## config.mk

```make
export PLATFORM = ihp-sg13g2
export DESIGN_NAME = rf_seq_ctrl
export DESIGN_NICKNAME = d
export VERILOG_FILES = /design/src/rtl/rf_seq_ctrl.sv
export SDC_FILE = /design/constraint.sdc
export NUM_CORES = 1
export LEC_CHECK = 0
export ABC_AREA = 1
export BUFFER_PORTS_ARGS = -buffer_cell sg13g2_buf_2
export CAP_MARGIN = 10
export CORE_MARGIN = 22
export CORE_UTILIZATION = 51
export CTS_CLUSTER_DIAMETER = 40
export DETAILED_ROUTE_END_ITERATION = 7
export HOLD_SLACK_MARGIN = 0.03
export MAX_ROUTING_LAYER = Metal4
export PLACE_DENSITY_LB_ADDON = 0.2
export SLEW_MARGIN = 10
export SYNTH_ARGS = -nofsm -noshare
export SYNTH_HDL_FRONTEND = slang
export SYNTH_SLANG_ARGS = --single-unit
```

## constraint.sdc

```tcl
create_clock -name clk -period 2.7 [get_ports clk]
set_clock_uncertainty 0.1 [all_clocks]
set_input_delay 0.405 -clock clk [delete_from_list [all_inputs] [get_ports clk]]
set_output_delay 0.405 -clock clk [all_outputs]
set_load 0.05 [all_outputs]
```

## src/rtl/rf_seq_ctrl.sv

```systemverilog
// Multi-cycle main control unit: sequences fetch/decode/execute/memory/write-back
// and counts retired instructions. Optional memory-wait timeout: RF_SEQ_CTRL_TIMEOUT_EN.
module rf_seq_ctrl #(
    parameter int TIMEOUT_CYCLES = 15,
    parameter int CNT_W          = 16
) (
    input  logic             clk,
    input  logic             rst,
    input  logic [3:0]       ir_op,
    input  logic             zero,
    input  logic             mem_ready,
    output logic             C_PCWrite,
    output logic             C_IRWrite,
    output logic             C_MemRead,
    output logic             C_MemWrite,
    output logic             C_IorD,
    output logic [1:0]       C_ALUSrcB,
    output logic [2:0]       C_ALUOp,
    output logic             C_RegDstWrite,
    output logic             C_RegWrite,
    output logic             C_MemToReg,
    output logic [3:0]       state,
    output logic             halted,
    output logic             err,
    output logic [CNT_W-1:0] instr_count
);

    typedef enum logic [3:0] {
        S_RESET    = 4'd0,
        S_FETCH    = 4'd1,
        S_DECODE   = 4'd2,
        S_EXEC_R   = 4'd3,
        S_EXEC_I   = 4'd4,
        S_MEM_ADDR = 4'd5,
        S_MEM_RD   = 4'd6,
        S_MEM_WR   = 4'd7,
        S_WB_ALU   = 4'd8,
        S_WB_MEM   = 4'd9,
        S_BRANCH   = 4'd10,
        S_HALT     = 4'd11
    } state_t;

    localparam logic [2:0] ALU_ADD = 3'd0;
    localparam logic [2:0] ALU_SUB = 3'd1;
    localparam logic [2:0] ALU_PC1 = 3'd4;

    state_t           state_q, state_d;
    // Low opcode bits latched in DECODE: [2] clear = R-type, [1:0] = ALU op / LW-vs-SW.
    logic [2:0]       op_q, op_d;
    logic [CNT_W-1:0] cnt_q, cnt_d;
    logic             halted_q, halted_d;
    logic             err_q, err_d;
    logic             retire;

`ifdef RF_SEQ_CTRL_TIMEOUT_EN
    localparam int WAIT_W = $clog2(TIMEOUT_CYCLES + 1);
    logic [WAIT_W-1:0] wait_q, wait_d;
    logic              in_wait;
    logic              timeout;
`else
    logic [31:0] unused_timeout_cycles;
    assign unused_timeout_cycles = TIMEOUT_CYCLES;
`endif

    always_ff @(posedge clk or posedge rst) begin
        if (rst) begin
            state_q  <= S_RESET;
            op_q     <= '0;
            cnt_q    <= '0;
            halted_q <= 1'b0;
            err_q    <= 1'b0;
        end else begin
            state_q  <= state_d;
            op_q     <= op_d;
            cnt_q    <= cnt_d;
            halted_q <= halted_d;
            err_q    <= err_d;
        end
    end

`ifdef RF_SEQ_CTRL_TIMEOUT_EN
    always_ff @(posedge clk or posedge rst) begin
        if (rst) begin
            wait_q <= '0;
        end else begin
            wait_q <= wait_d;
        end
    end

    assign in_wait = (state_q == S_FETCH) || (state_q == S_MEM_RD) || (state_q == S_MEM_WR);
    assign timeout = in_wait && !mem_ready && (wait_q == WAIT_W'(TIMEOUT_CYCLES - 1));
`endif

    always_comb begin
        state_d = state_q;
        op_d    = op_q;
        err_d   = err_q;
        retire  = 1'b0;
        case (state_q)
            S_RESET:  state_d = S_FETCH;
            S_FETCH:  if (mem_ready) state_d = S_DECODE;
            S_DECODE: begin
                op_d = ir_op[2:0];
                case (ir_op)
                    4'b0000, 4'b0001,
                    4'b0010, 4'b0011: state_d = S_EXEC_R;
                    4'b0100:          state_d = S_EXEC_I;
                    4'b1000, 4'b1001: state_d = S_MEM_ADDR;
                    4'b1100:          state_d = S_BRANCH;
                    4'b1111: begin
                        state_d = S_HALT;
                        retire  = 1'b1;
                    end
                    default: begin
                        state_d = S_HALT;
                        err_d   = 1'b1;
                    end
                endcase
            end
            S_EXEC_R, S_EXEC_I: state_d = S_WB_ALU;
            S_MEM_ADDR: state_d = op_q[0] ? S_MEM_WR : S_MEM_RD;
            S_MEM_RD:   if (mem_ready) state_d = S_WB_MEM;
            S_MEM_WR: begin
                if (mem_ready) begin
                    state_d = S_FETCH;
                    retire  = 1'b1;
                end
            end
            S_WB_ALU, S_WB_MEM, S_BRANCH: begin
                state_d = S_FETCH;
                retire  = 1'b1;
            end
            S_HALT:  state_d = S_HALT;
            default: state_d = S_RESET;
        endcase
`ifdef RF_SEQ_CTRL_TIMEOUT_EN
        wait_d = '0;
        if (timeout) begin
            state_d = S_HALT;
            err_d   = 1'b1;
            retire  = 1'b0;
        end else if (in_wait && state_d == state_q) begin
            wait_d = wait_q + 1'b1;
        end
`endif
        halted_d = halted_q | (state_d == S_HALT);
        cnt_d    = cnt_q + {{(CNT_W-1){1'b0}}, retire};
    end

    // Moore decode from state_q; FETCH (mem_ready) and BRANCH (zero) gate PCWrite/IRWrite.
    always_comb begin
        C_PCWrite     = 1'b0;
        C_IRWrite     = 1'b0;
        C_MemRead     = 1'b0;
        C_MemWrite    = 1'b0;
        C_IorD        = 1'b0;
        C_ALUSrcB     = 2'd0;
        C_ALUOp       = 3'd0;
        C_RegDstWrite = 1'b0;
        C_RegWrite    = 1'b0;
        C_MemToReg    = 1'b0;
        case (state_q)
            S_FETCH: begin
                C_MemRead = 1'b1;
                C_ALUSrcB = 2'd1;
                C_ALUOp   = ALU_PC1;
                C_IRWrite = mem_ready;
                C_PCWrite = mem_ready;
            end
            S_EXEC_R: C_ALUOp = {1'b0, op_q[1:0]};
            S_EXEC_I, S_MEM_ADDR: begin
                C_ALUSrcB = 2'd2;
                C_ALUOp   = ALU_ADD;
            end
            S_MEM_RD: begin
                C_IorD    = 1'b1;
                C_MemRead = 1'b1;
            end
            S_MEM_WR: begin
                C_IorD     = 1'b1;
                C_MemWrite = 1'b1;
            end
            S_WB_ALU: begin
                C_RegWrite    = 1'b1;
                C_RegDstWrite = ~op_q[2];
            end
            S_WB_MEM: begin
                C_RegWrite = 1'b1;
                C_MemToReg = 1'b1;
            end
            S_BRANCH: begin
                C_ALUOp   = ALU_SUB;
                C_PCWrite = zero;
            end
            default: ;
        endcase
    end

    assign state       = state_q;
    assign halted      = halted_q;
    assign err         = err_q;
    assign instr_count = cnt_q;

endmodule

```

## ihp-sg13g2_excerpts/config.mk

```make
# Excerpt of ihp-sg13g2/config.mk
# A value set with ?= is a default, which the design's own settings replace.
export DONT_USE_CELLS += \
sg13g2_lgcp_1 \
sg13g2_sighold \
sg13g2_slgcp_1 \
sg13g2_dfrbp_2
export CORE_MARGIN ?= 17.5
export PLACE_DENSITY ?= 0.65
export MIN_ROUTING_LAYER    ?= Metal2
export MAX_ROUTING_LAYER    ?= Metal5
```

## ihp-sg13g2_excerpts/tech.lef

```lef
# Excerpt of ihp-sg13g2/lef/sg13g2_tech.lef
LAYER Metal1
  TYPE ROUTING ;
  DIRECTION HORIZONTAL ;
  PITCH 0.42 ;
  WIDTH 0.16 ;
END Metal1
LAYER Metal2
  TYPE ROUTING ;
  DIRECTION VERTICAL ;
  PITCH 0.48 ;
  WIDTH 0.20 ;
END Metal2
LAYER Metal3
  TYPE ROUTING ;
  DIRECTION HORIZONTAL ;
  PITCH 0.42 ;
  WIDTH 0.20 ;
END Metal3
LAYER Metal4
  TYPE ROUTING ;
  DIRECTION VERTICAL ;
  PITCH 0.48 ;
  WIDTH 0.20 ;
END Metal4
LAYER Metal5
  TYPE ROUTING ;
  DIRECTION HORIZONTAL ;
  PITCH 0.42 ;
  WIDTH 0.20 ;
END Metal5
# Excerpt of ihp-sg13g2/lef/sg13g2_stdcell.lef
SITE CoreSite
  CLASS CORE ;
  SIZE 0.48 BY 3.78 ;
END CoreSite
```

## ihp-sg13g2_excerpts/setRC.tcl

```tcl
# Excerpt of ihp-sg13g2/setRC.tcl
# kohm/um and pF/um, for estimates until the routed wires are extracted.
set_layer_rc -layer Metal2 -resistance 2.53519E-03 -capacitance 1.69121E-04
set_layer_rc -layer Metal3 -resistance 1.54329E-03 -capacitance 1.82832E-04
set_layer_rc -layer Metal4 -resistance 6.31424E-04 -capacitance 1.66454E-04
set_layer_rc -layer Metal5 -resistance 6.84051E-04 -capacitance 8.57431E-05
set_wire_rc -signal -resistance 2.07259E-03 -capacitance 1.73072E-04
set_wire_rc -clock -resistance 2.48603E-03 -capacitance 1.44812E-04
```

## ihp-sg13g2_excerpts/cells.lib

```liberty
/* Parts of the Liberty data used for synthesis and timing (excerpt, values as in the source).
   Cells: for some kinds of gate, the type with the most instances after synthesis of the first run.
   It also covers part of the worst setup path after synthesis of the first run. Some of that path's
   arcs have their delay table, with only the index points near the path's slews and loads. Of an
   arc's conditions, only those that set its delay on the path are kept. Other cells, attributes and
   tables are omitted. */
/* ihp-sg13g2/lib/sg13g2_stdcell_typ_1p20V_25C.lib */
library (sg13g2_stdcell_typ_1p20V_25C) {
  delay_model : table_lookup;
  capacitive_load_unit (1,pf);
  leakage_power_unit : "1pW";
  time_unit : "1ns";
  voltage_unit : "1V";
  nom_temperature : 25;
  nom_voltage : 1.2;
  operating_conditions (sg13g2_stdcell_typ_1p20V_25C) {
    process : 1;
    temperature : 25;
    voltage : 1.2;
  }
  lu_table_template (TIMING_DELAY_7x7ds1) {
    variable_1 : input_net_transition;
    variable_2 : total_output_net_capacitance;
  }
  cell (sg13g2_dfrbpq_1) {
    area : 48.9888;
    cell_leakage_power : 510.516;
    pin (Q) {
      direction : "output";
      function : "IQ";
      max_capacitance : 0.3;
      timing () {
        related_pin : "CLK";
        timing_sense : non_unate;
        timing_type : rising_edge;
        cell_rise (TIMING_DELAY_7x7ds1) {
          index_1 ("0.0186, 0.0966");
          index_2 ("0.0648, 0.108");
          values ( \
            "0.336742, 0.456284", \
            "0.374646, 0.494267" \
          );
        }
      }
    }
    pin (CLK) {
      direction : "input";
      capacitance : 0.00276968;
    }
    pin (D) {
      direction : "input";
      capacitance : 0.00141962;
    }
    pin (RESET_B) {
      direction : "input";
      capacitance : 0.00508666;
    }
    ff (IQ,IQN) {
      clear : "RESET_B'";
      clocked_on : "CLK";
      next_state : "D";
    }
  }
  cell (sg13g2_inv_1) {
    area : 5.4432;
    cell_leakage_power : 63.0032;
    pin (Y) {
      direction : "output";
      function : "!(A)";
      max_capacitance : 0.3;
      timing () {
        related_pin : "A";
        timing_sense : negative_unate;
        timing_type : combinational;
        cell_fall (TIMING_DELAY_7x7ds1) {
          index_1 ("0.3294, 0.6408, 1.263");
          index_2 ("0.001, 0.0234");
          values ( \
            "0.0639681, 0.20284", \
            "0.0825663, 0.278092", \
            "0.10692, 0.382434" \
          );
        }
      }
    }
    pin (A) {
      direction : "input";
      capacitance : 0.00286745;
    }
  }
  cell (sg13g2_inv_4) {
    area : 10.8864;
    pin (Y) {
      direction : "output";
      function : "!(A)";
      max_capacitance : 1.2;
      timing () {
        related_pin : "A";
        timing_sense : negative_unate;
        timing_type : combinational;
        cell_fall (TIMING_DELAY_7x7ds1) {
          index_1 ("0.174, 0.3294");
          index_2 ("0.001, 0.0936");
          values ( \
            "0.0399339, 0.151627", \
            "0.0498548, 0.202455" \
          );
        }
      }
    }
    pin (A) {
      direction : "input";
      capacitance : 0.0112211;
    }
  }
  cell (sg13g2_nand2_1) {
    area : 7.2576;
    cell_leakage_power : 81.2456;
    pin (Y) {
      direction : "output";
      function : "!(A*B)";
      max_capacitance : 0.3;
    }
    pin (A) {
      direction : "input";
      capacitance : 0.00288593;
    }
    pin (B) {
      direction : "input";
      capacitance : 0.00297812;
    }
  }
  cell (sg13g2_nor2_1) {
    area : 7.2576;
    cell_leakage_power : 82.9235;
    pin (Y) {
      direction : "output";
      function : "!(A+B)";
      max_capacitance : 0.3;
      timing () {
        related_pin : "B";
        timing_sense : negative_unate;
        timing_type : combinational;
        cell_rise (TIMING_DELAY_7x7ds1) {
          index_1 ("0.0186, 0.0966, 0.174, 0.3294");
          index_2 ("0.039, 0.0648");
          values ( \
            "0.257977, 0.406183", \
            "0.293381, 0.442158", \
            "0.327929, 0.476635", \
            "0.395804, 0.54924" \
          );
        }
      }
    }
    pin (A) {
      direction : "input";
      capacitance : 0.00304068;
    }
    pin (B) {
      direction : "input";
      capacitance : 0.00291906;
    }
  }
  cell (sg13g2_nor3_1) {
    area : 9.072;
    pin (Y) {
      direction : "output";
      function : "!(A+B+C)";
      max_capacitance : 0.3;
      timing () {
        related_pin : "B";
        timing_sense : negative_unate;
        timing_type : combinational;
        cell_rise (TIMING_DELAY_7x7ds1) {
          index_1 ("0.0186, 0.0966, 0.174");
          index_2 ("0.0234, 0.039, 0.0648");
          values ( \
            "0.270165, 0.406929, 0.632144", \
            "0.298894, 0.436026, 0.66196", \
            "0.325133, 0.462346, 0.688677" \
          );
        }
      }
    }
    pin (A) {
      direction : "input";
      capacitance : 0.00301098;
    }
    pin (B) {
      direction : "input";
      capacitance : 0.00302226;
    }
    pin (C) {
      direction : "input";
      capacitance : 0.00289876;
    }
  }
  cell (sg13g2_o21ai_1) {
    area : 9.072;
    pin (Y) {
      direction : "output";
      function : "!((A1+A2)*B1)";
      max_capacitance : 0.3;
      timing () {
        related_pin : "B1";
        timing_sense : negative_unate;
        timing_type : combinational;
        when : "(!A1 * A2)";
        cell_rise (TIMING_DELAY_7x7ds1) {
          index_1 ("0.0186, 0.0966");
          index_2 ("0.039, 0.0648");
          values ( \
            "0.156151, 0.242507", \
            "0.200681, 0.287231" \
          );
        }
      }
    }
    pin (A1) {
      direction : "input";
      capacitance : 0.00337155;
    }
    pin (A2) {
      direction : "input";
      capacitance : 0.0033406;
    }
    pin (B1) {
      direction : "input";
      capacitance : 0.00320963;
    }
  }
}
```

== Word-level counts from Yosys, hierarchy flattened ==
Index checks and enable logic that the tools add are counted.
Cells by class
  $add $sub $neg: 1
  equality and inequality tests: 20
  multiplexer cells: 19
  bitwise operators: 3
  reductions and logical operators: 13
Operators with widths (number)
  4-bit equality test, second input constant: 9
  4-bit case mux with 8 select lines: 1
  4-bit by 3-bit equality test with 1-bit output, second input constant: 5
  16-bit by 1-bit adder with 16-bit output: 1
  4-bit by 2-bit equality test with 1-bit output, second input constant: 4
  4-bit case mux with 4 select lines: 1
  4-bit two-way mux: 3
  2-bit OR reduction: 6
  1-bit two-way mux: 10
  3-bit case mux with 3 select lines: 1
  9-bit OR reduction: 1
  4-bit by 1-bit equality test with 1-bit output, second input constant: 2
  4-bit zero test: 2
  4-bit OR reduction: 2
  2-bit case mux with 2 select lines: 1
  1-bit case mux with 3 select lines: 1
  3-bit OR reduction: 1
  1-bit NOT: 2
  1-bit case mux with 2 select lines: 1
  2-bit AND reduction: 1
  1-bit OR: 1
Word-level totals
  bits in registers: 25
  output and inout port bits: 35

== Logic depth before layout (Yosys ltp) ==
Gate-level depths: netlist of the first run.
  depth in word-level cells: 6
  mapped depth: 14

== Worst setup path after synthesis of the first run ==
No wires, ideal clock.
  kind: register -> output
  start: register state_q[0] (netlist: state[0])
  end: output C_PCWrite
  arrival: 1.866 ns
  data required time: 2.195 ns
  setup slack: 0.329 ns
  stages on the path, launching flop included: 7
  path buffers: 0
  cells stage by stage: dfrbpq_1 -> inv_4 -> nor3_1 -> inv_1 -> nor2_1 -> inv_1 -> o21ai_1
Between the ends
  longest elaborated chain between the ends: 2
  elaborated cells between the ends (all ways): 3
Ends and longest elaborated chain
  start: declaration: line 47  | state_t state_q, state_d;
  start signal: assignment: line 73  | state_q <= state_d;
  4-bit equality test or 4-bit by 1-bit equality test with 1-bit output (tied branches): line 162  | case (state_q)
  1-bit case mux with 2 select lines (*): line 162
  end: declaration: line 12  | output logic C_PCWrite,
Every way passes the cells marked *; elsewhere a longest branch is shown, timed or not.

== Final worst setup path of the first run ==
  start: register state_q[0] (netlist: state[0])
  end: register cnt_q[15] (netlist: instr_count[15])
Between the ends
  longest elaborated chain between the ends: 4
  elaborated cells between the ends (all ways): 8
Ends and longest elaborated chain
  4-bit equality test: line 99  | case (state_q)
  3-bit OR reduction
  1-bit case mux with 3 select lines (*): line 99
  16-bit by 1-bit adder with 16-bit output (*): line 147  | cnt_d = cnt_q + {{(CNT_W-1){1'b0}}, retire};
  named net cnt_d[15]: line 50  | logic [CNT_W-1:0] cnt_q, cnt_d;
  end signal: assignment: line 75  | cnt_q <= cnt_d;
  end: declaration: line 50
The timed path passes the listed nets; every way through them passes the cells marked *.
A chain may end at the register's enable or synchronous reset.

== The excerpt's cells in the synthesized netlist of the first run ==
Instances and area
  dfrbpq_1: number 25, area 1224.7 µm²
  inv_1: number 22, area 119.8 µm²
  nand2_1: number 13, area 94.3 µm²
  nor2_1: number 11, area 79.8 µm²
  o21ai_1: number 10, area 90.7 µm²
  nor3_1: number 7, area 63.5 µm²
  inv_4: number 2, area 21.8 µm²
  other types (15): number 53, area 580.5 µm²
  all cells: number 143, area 2275.1 µm²

== Slew, load and delay along the worst setup path after synthesis of the first run ==
No wires, ideal clock.
Launch
  kind: register -> output
  clock arrival at the launching flip-flop: 0.0000 ns
Arc by arc
  dfrbpq_1: arc CLK -> Q, edge in and out rise -> rise, input slew 0.0000 ns, output load 0.0738 pF, arc delay 0.3526 ns
  inv_4: arc A -> Y, edge in and out rise -> fall, input slew 0.3051 ns, output load 0.0145 pF, arc delay 0.0696 ns
  nor3_1: arc B -> Y, edge in and out fall -> rise, input slew 0.0556 ns, output load 0.0582 pF, arc delay 0.5886 ns
  inv_1: arc A -> Y, edge in and out rise -> fall, input slew 0.7443 ns, output load 0.0060 pF, arc delay 0.1329 ns
  nor2_1: arc B -> Y, edge in and out fall -> rise, input slew 0.1184 ns, output load 0.0529 pF, arc delay 0.3834 ns
  inv_1: arc A -> Y, edge in and out rise -> fall, input slew 0.4455 ns, output load 0.0060 pF, arc delay 0.1069 ns
  o21ai_1: arc B1 -> Y, edge in and out fall -> rise, input slew 0.0869 ns, output load 0.0500 pF, arc delay 0.2320 ns
At the end point
  arrival: 1.8659 ns
  data required time: 2.1950 ns
  setup slack: 0.3291 ns

==> flow_metrics.tcl, run 1 <==
set metrics [dict create \
    r2r-start "state[0]" \
    setup_violations 0 \
    cts_sinks 25 \
    reg2reg_slack_ns 0.43 \
    hold_viol_final 0 \
    drc 0 \
    die-area_mm2 0.0123 \
    ir_drop_mv 2.66 \
    n_antenna_cell 0 \
    fin_area_mm2 0.00274 \
    yosys.area.top_type_share_pct 53.8 \
    slew-limit-headroom_pct 90.2 \
    r2r_end "instr_count[15]" \
    drv_fanout 0 \
    tap_cells 0 \
    arrival_ns 2.27 \
    cts_max_path_buffers 2 \
    overflow 0 \
    powerDensity_mw_per_mm2 479 \
    first_global_vias 1133 \
    die-height_um 111 \
    synth-seq-area-share_pct 53.8 \
    syn2layout_area_growth_pct 20.4 \
    setup.worst_path.start "state[0]" \
    synth_nets 151 \
    yosys_warnings 1 \
    final_cell_mix "47 x buf_2, 25 x inv_1, 25 x dfrbpq_1" \
    wl_per_cell_um 22.2 \
    clk_root_buffer_cell "buf_2" \
    final_common_cell "buf_2" \
    drt-pass1-iter-count 4 \
    syn_avg_cell_area_um2 15.9 \
    yosysUniqueCellTypes 22 \
    start_util_pct 53.5 \
    vias_per_cell 5.57 \
    crit_slowest_cell "dfrbpq_1" \
    critPathMostFrequentCell "nand2_2" \
    die_width_um 111 \
    drt_iter0_drc 46 \
    synth_area_leaders "dfrbpq_1 54%, inv_1 5.3%, nand2_1 4.1%, o21ai_1 4.0%, nor2_1 3.5%" \
    crit_type "register to register" \
    row_count 17 \
    layout-drive-gt1-share_pct 30.1 \
    path_max_fanout 8 \
    status "finished, final reports clean" \
    fill_cells 225 \
    critical_path_required_ns 2.70 \
    cts_resized 0 \
    cp.buffers_inverters 1 \
    ys_ff_latch 25 \
    min_period_ns 2.27 \
    endpoint_kind "register" \
    endpoint "instr_count[15]" \
    syn-cell-area_mm2 0.00228 \
    grt_util_all_layers_pct 7.27 \
    critPathMaxStageDelay_ns 0.26 \
    h-tree-depth 2 \
    grt_max_degree 9 \
    cts_tree "done" \
    ant_nets 0 \
    core_mm2 0.00426 \
    cap_violations 0 \
    ios 43 \
    dpl_cell_area_mm2 0.00268 \
    wirelength_mm 4.35 \
    via_count 1091 \
    reg2regPathDepth 14 \
    clock_latency_ns 0.20 \
    cts_made_buffers 5 \
    numPortBuffers 42 \
    startpoint_type "register" \
    grt_setup_unrepaired "false" \
    tns_ns 0 \
    final_net_count 203 \
    fmax_mhz 440 \
    yosysTopAreaCell "dfrbpq_1" \
    grt_pass1_wl_mm 6.90 \
    postCtsSetupBuffers 0 \
    synth_cells 143 \
    timing.critical_path.depth 14 \
    p_leak_nw 110 \
    postCtsHoldBufs 0 \
    cts.clk_slew.worst_paths_ns 0.07 \
    fin_crit_sh_pct 84.1 \
    gp_congestion 0.663 \
    worst-slew-pin-transition_ns 0.245 \
    critPathTopFamily "simple AND/OR/NAND/NOR gates" \
    antenna_found_initial 0 \
    hold_path_class "register to register" \
    slew_viol_final 0 \
    dp_hpwl_mm 3.65 \
    crit_chain "inv_4 -> nand2_2 -> nor2_2 -> nand2_2 -> nand2_2 -> nand4_1 -> nor3_2 -> nand4_1 -> nor3_2 -> nand3_1 -> nor2_1 -> nand3_1 -> nand2_1 -> nand2_1" \
]
==> cell type report <==
type                       instances  area (um^2)  share of cell area (%)
timing repair buffer              46          410                    15.0
multi-input combinational         92          894                    32.6
clock inverter                     3         16.3                   0.596
inverter                          25          149                    5.43
sequential                        25         1220                    44.7
clock buffer                       5         45.4                    1.66
==> report_power, final <==
part / total, W / internal, W / switching (W)
sequential: 0.000674 / 0.000620 / 0.0000537
combinational: 0.000523 / 0.000146 / 0.000377
clock: 0.000115 / 0.0000405 / 0.0000743
==> sequential cells by signal, indices dropped and copies added (netlist names) <==
name,count
instr_count,16
state,4
op_q,3
err,1
halted,1
==> cell usage after synthesis <==
master	instances
buf_1	1
nor2b_1	8
o21ai_1	10
nand4_1	4
nor2_2	1
a21oi_1	5
nor3_2	4
a22oi_1	3
nand2_1	13
inv_4	2
xnor2_1	4
nor3_1	7
inv_2	1
and2_1	1
inv_1	22
nor2_1	11
nand2b_1	4
dfrbpq_1	25
nand2_2	4
xor2_1	5
nand3_1	7
a21o_1	1
==> routing by layer <==
| layer | wire, um | share of wire [%] | vias up | global-route usage, % |
|---|---|---|---|---|
| Metal1 | - | - | 584 | - |
| Metal2 | 2360 | 54 | 478 | 13.6 |
| Metal3 | 1900 | 44 | 29 | 7.99 |
| Metal4 | 97 | 2.2 | 0 | 0 |
| Metal5 | 0 | 0 | - | - |
==> worst min-delay path by stage <==
stage	slack [ns]	endpoint	start	depth (start not counted)
detailed placement	0.18	halted	halted	1
finish	0.19	halted	halted	1
CTS	0.19	halted	halted	1
global placement	0.18	halted	halted	1
global route	0.21	halted	halted	1
floorplan	0.17	op_q[2]	op_q[2]	2
==> cell families after synthesis <==
group                     Yosys count  synth area share [%]
AOI/OAI and AO/OA                  19                  7.97
xor gates and xnor gates            9                  5.74
DFF                                25                  53.8
and+or+nand+nor                    64                  25.6
buffers and inverters              26                  6.86
==> stage by stage <==
step / cells / utilization, % / setup slack, ns / power [W] / hold slack (ns)
detailed placement: 188 / 62.9 / 0.343 / 0.00121 / 0.175
global placement: 188 / 62.9 / 0.440 / 0.00120 / 0.176
CTS: 196 / 64.4 / 0.434 / 0.00132 / 0.194
global route: 196 / 64.4 / 0.185 / 0.00138 / 0.206
finish: 196 / 64.4 / 0.428 / 0.00131 / 0.192
floorplan: 143 / - / 0.329 / 0.00105 / 0.169
(Power assumes the default switching activity.)
==> run 2, diff against run 1 <==
- CORE_UTILIZATION: 51 -> 46
- clock period: 2.7 -> 1.9 ns (I/O delays scaled with it)
==> run 2 against run 1 <==
  * Combinational power grew 44%
  * Die area grew 6.5%
  * Critical path depth is the same
  * Global-route usage shrank 0.18 points
==> flow_metrics.tcl, run 2 (synthesis gave the netlist of run 1 again) <==
set metrics [dict create \
    ant_nets 0 \
    hold_path_class "input port to register" \
    die-height_um 114 \
    die_width_um 114 \
    ir_drop_mv 8.24 \
    cts_max_path_buffers 2 \
    startpoint_type "register" \
    p_leak_nw 132 \
    clk_root_buffer_cell "buf_4" \
    final_net_count 215 \
    critical_path_required_ns 1.88 \
    tns_ns 0 \
    fin_area_mm2 0.00288 \
    h-tree-depth 2 \
    cts_made_buffers 5 \
    via_count 1127 \
    fmax_mhz 567 \
    cap_violations 0 \
    reg2regPathDepth 14 \
    path_max_fanout 6 \
    cts_sinks 25 \
    final_cell_mix "42 x buf_2, 25 x inv_1, 21 x dfrbpq_1" \
    whs_endpoint "op_q[0]" \
    start_util_pct 47.7 \
    reg2reg_slack_ns 0.14 \
    min_period_ns 1.76 \
    ff_latch_area_mm2 0.00123 \
    drt-pass1-iter-count 4 \
    fill_cells 265 \
    grt_util_all_layers_pct 7.09 \
    multi_input_area_um2 909 \
    core_mm2 0.00477 \
    drt_iter0_drc 71 \
    vias_per_cell 5.42 \
    endpoint_kind "register" \
    numPortBuffers 42 \
    first_global_vias 1085 \
    slew-limit-headroom_pct 90.7 \
    r2r-start "state[0]" \
    grt_pass1_wl_mm 7.03 \
    worst-slew-pin-transition_ns 0.233 \
    antenna_found_initial 0 \
    arrival_ns 1.74 \
    tap_cells 0 \
    gp_congestion 0.619 \
    wl_metal2_mm 2.63 \
    grt_max_degree 9 \
    clock_latency_ns 0.20 \
    hold_viol_final 0 \
    wirelength_mm 4.68 \
    drc 0 \
    wl_per_cell_um 22.5 \
    layout-drive-gt1-share_pct 32.2 \
    p_total_w 0.00195 \
    powerDensity_mw_per_mm2 675 \
    syn2layout_area_growth_pct 26.7 \
    final_common_cell "buf_2" \
    setup_violations 0 \
    dpl_cell_area_mm2 0.00275 \
    wl_metal4_um 92 \
    final_cells 208 \
    n_antenna_cell 0 \
    dp_hpwl_mm 3.79 \
    status "finished, final reports clean" \
    metal3_length_mm 1.95 \
    holdCritStartpoint "ir_op[0]" \
    drv_fanout 0 \
    hold_depth 3 \
    cts.clk_slew.worst_paths_ns 0.05 \
    slew_viol_final 0 \
    crit_type "register to register" \
    dp_cells 196 \
    ios 43 \
    fin_crit_sh_pct 92.8 \
    row_count 18 \
    grt_setup_unrepaired "true" \
    largest_register_ffs 16 \
    overflow 0 \
    routed.top_layer "Metal4" \
    cts_tree "done" \
    die-area_mm2 0.0131 \
    r2r_end "instr_count[15]" \
]
## run 2: changes by cell type in the layout (fill, tap and decap cells not counted), moves of 4 or more
cell and delta:
buf_1 +11, buf_2 -5, buf_4 +6, dfrbpq_1 -4, dfrbpq_2 +4
## run 2: final cells by class
class / count / area share, %
sequential: 25 / 42.7
multi-input combinational: 92 / 31.5
timing repair buffer: 58 / 17.5
inverter: 25 / 5.16
clock buffer: 5 / 2.52
clock inverter: 3 / 0.566
## run 2: through the flow
step           setup WS, ns  util, %  hold WS (ns)
3_5_place_dp        -0.0601     57.7         0.180
5_1_grt             -0.0206     60.5         0.181
4_1_cts              0.0281     59.6         0.175
3_3_place_gp         0.0398     57.7         0.179
2_1_floorplan        -0.138        -         0.169
6_report              0.138     60.5         0.180
## run 2: layer usage
layer	GRT usage, %	up-vias
Metal5	-	-
Metal4	0	0
Metal3	7.47	32
Metal2	13.7	486
Metal1	-	609
## run 2: critical path, stage by stage (launching register included)
cell and delay [ns]:
dfrbpq_2 0.23, inv_4 0.05, nand2_2 0.08, nor2_2 0.08
nand2_2 0.07, nand2_2 0.06, nand4_1 0.13, nor3_2 0.11
nand4_1 0.16, nor3_2 0.11, nand3_1 0.11, buf_4 0.10
nor3_2 0.11, nand3_1 0.10, nand2_1 0.05
## run 2: where the power goes
group / internal [W] / total, W / switching, W
logic: 0.000220 / 0.000754 / 0.000534
registers: 0.000892 / 0.000973 / 0.0000809
clock network: 0.000102 / 0.000219 / 0.000117
## run 2: how the worst max path moves through the flow
stage | start | to | slack (ns) | cells past startpoint
3_5_place_dp | ir_op[1] | instr_count[15] | -0.06 | 14
4_1_cts | state[0] | instr_count[15] | 0.03 | 13
2_1_floorplan | state[1] | instr_count[15] | -0.14 | 13
5_1_grt | state[0] | instr_count[15] | -0.02 | 14
3_3_place_gp | ir_op[1] | instr_count[15] | 0.04 | 13
6_report | state[0] | instr_count[15] | 0.14 | 14
## run 2: timing repair
action | CTS | global route
hold buffers | 0 | 0
setup endpoints to repair | 0 | 3
gates resized for setup | 0 | 2
setup buffers | 0 | 4
==> run 3, diff against run 2 <==
- CORE_MARGIN: 22 -> 20
==> run 3 against run 2 <==
  * Hold slack improved by 0.0060 ns
  * Die area fell by 6.9%
  * Sequential power fell by 1%
  * Combinational power rose by 4.0%
  * Maximum frequency fell by 1.7%
  * Flip-flop and latch count did not move
  * Power rose by 0.85%
  * Via count fell by 0.89%
  * Cell count rose by 1.4%
  * Critical path type unchanged
==> flow_metrics.tcl, run 3 (synthesis gave the netlist of run 1 again) <==
set metrics [dict create \
    arrival_ns 1.77 \
    grt_max_degree 9 \
    clk_root_buffer_cell "buf_4" \
    first_global_vias 1163 \
    swShare_pct 37.7 \
    hold_depth 3 \
    numPortBuffers 42 \
    drc 0 \
    slew-limit-headroom_pct 90.9 \
    p_leak_nw 115 \
    holdCritStartpoint "ir_op[1]" \
    final_cell_mix "42 x buf_2, 25 x inv_1, 21 x dfrbpq_1" \
    final_common_cell "buf_2" \
    cap_violations 0 \
    r2r-start "state[0]" \
    final_util_pct 64.4 \
    p_total_w 0.00196 \
    p_seq_share_pct 49.0 \
    startpoint_type "register" \
    wl_metal2_mm 2.66 \
    overflow 0 \
    hold_viol_final 0 \
    cts_tree "done" \
    n_antenna_cell 0 \
    p_int_w 0.00122 \
    slew_viol_final 0 \
    cts_made_buffers 5 \
    path_max_fanout 4 \
    fin_area_mm2 0.00290 \
    crit_type "register to register" \
    final_net_count 218 \
    routed.top_layer "Metal4" \
    reg2reg_slack_ns 0.11 \
    grt_setup_unrepaired "true" \
    grt_util_all_layers_pct 7.70 \
    postCtsHoldBufs 0 \
    combPwrFrac_pct 40.0 \
    drv_fanout 0 \
    vias_per_cell 5.29 \
    wl_metal4_um 228 \
    critical_path_required_ns 1.88 \
    hold_slack_ns 0.186 \
    start_util_pct 50.5 \
    wirelength_mm 4.81 \
    pre_cts_slack_ns -0.000568 \
    whs_endpoint "op_q[1]" \
    grt_pass1_wl_mm 7.37 \
    min_period_ns 1.79 \
    hold_path_class "input port to register" \
    gp_congestion 0.642 \
    cts_sinks 25 \
    pwr-share-clk_pct 11.0 \
    cts_max_path_buffers 2 \
    reg2regPathDepth 15 \
    core_mm2 0.00450 \
    h-tree-depth 2 \
    layout-drive-gt1-share_pct 31.8 \
    status "finished, final reports clean" \
    ff_latch_area_mm2 0.00123 \
    powerDensity_mw_per_mm2 676 \
    drt-pass1-iter-count 4 \
    die-height_um 110 \
    ir_drop_mv 6.31 \
    via_count 1117 \
    metal3_length_mm 1.92 \
    syn2layout_area_growth_pct 27.5 \
    multi_input_area_um2 913 \
    setup_violations 0 \
    dpl_cell_area_mm2 0.00274 \
    row_count 17 \
    r2r_end "instr_count[15]" \
    fin_crit_sh_pct 94.4 \
    endpoint_kind "register" \
    dp_hpwl_mm 3.87 \
    die_width_um 110 \
    cts.clk_slew.worst_paths_ns 0.05 \
    antenna_found_initial 0 \
    die-area_mm2 0.0122 \
    tap_cells 0 \
    ant_nets 0 \
    drt_iter0_drc 50 \
    wl_per_cell_um 22.8 \
    worst-slew-pin-transition_ns 0.228 \
    fmax_mhz 558 \
    largest_register_ffs 16 \
    fill_cells 246 \
    clock_latency_ns 0.19 \
    ios 43 \
    setup_slack_ns 0.107 \
    p_sw_w 0.000740 \
]
==> run 3: power by group through the flow <==
| stage | Clock [W] | Sequential, W | Combinational (W) |
|---|---|---|---|
| 2_1_floorplan | 0 | 0.00113 | 0.000376 |
| 3_3_place_gp | 0 | 0.000973 | 0.000743 |
| 3_5_place_dp | 0 | 0.000976 | 0.000756 |
| 4_1_cts | 0.000223 | 0.000966 | 0.000759 |
| 5_1_grt | 0.000243 | 0.000974 | 0.000839 |
| 6_report | 0.000217 | 0.000961 | 0.000784 |
==> run 3: what timing repair did <==
action	CTS	global route
setup buffers	0	8
setup endpoints to repair	0	3
resized for setup	0	3
==> run 3: cell type report <==
class                   count  share of cell area [%]
flip-flops and latches     25                    42.5
multi-input cells          92                    31.5
repair buffers             61                    17.9
inverters                  25                    5.13
clock buffers               5                    2.50
clock inverters             3                   0.563
==> run 3: per-layer routing <==
metal	vias to the layer above	track usage [%]
Metal5	-	-
Metal4	0	0.118
Metal3	42	8.06
Metal2	463	14.8
Metal1	612	-
==> run 3: how the worst max path moves through the flow <==
stage / startpoint / end / slack [ns]
after floorplan: state[1] / instr_count[15] / -0.14
after global placement: ir_op[1] / instr_count[15] / 0.10
after detailed placement: ir_op[1] / instr_count[15] / -0.0006
after CTS: state[3] / instr_count[15] / 0.09
after global routing: state[0] / instr_count[15] / -0.04
final: state[0] / instr_count[15] / 0.11
==> run 3: critical path, stage by stage (launching register included) <==
cell      delay [ns]
dfrbpq_2        0.21
inv_4           0.05
nand2_2         0.09
nor2_2          0.08
nand2_2         0.07
nand2_2         0.06
nand4_1         0.15
nor3_2          0.13
nand4_1         0.15
nor3_2          0.13
nand3_1         0.15
buf_1           0.11
nor2_2          0.06
nand3_1         0.07
nand2_1         0.04
nand2_1         0.05
==> run 3: per-stage QoR <==
stage / TNS (ns) / instances
after floorplan: -0.330 / 143
after global placement: 0 / 195
after detailed placement: -0.000568 / 195
after CTS: 0 / 203
after global routing: -0.0528 / 211
final: 0 / 211
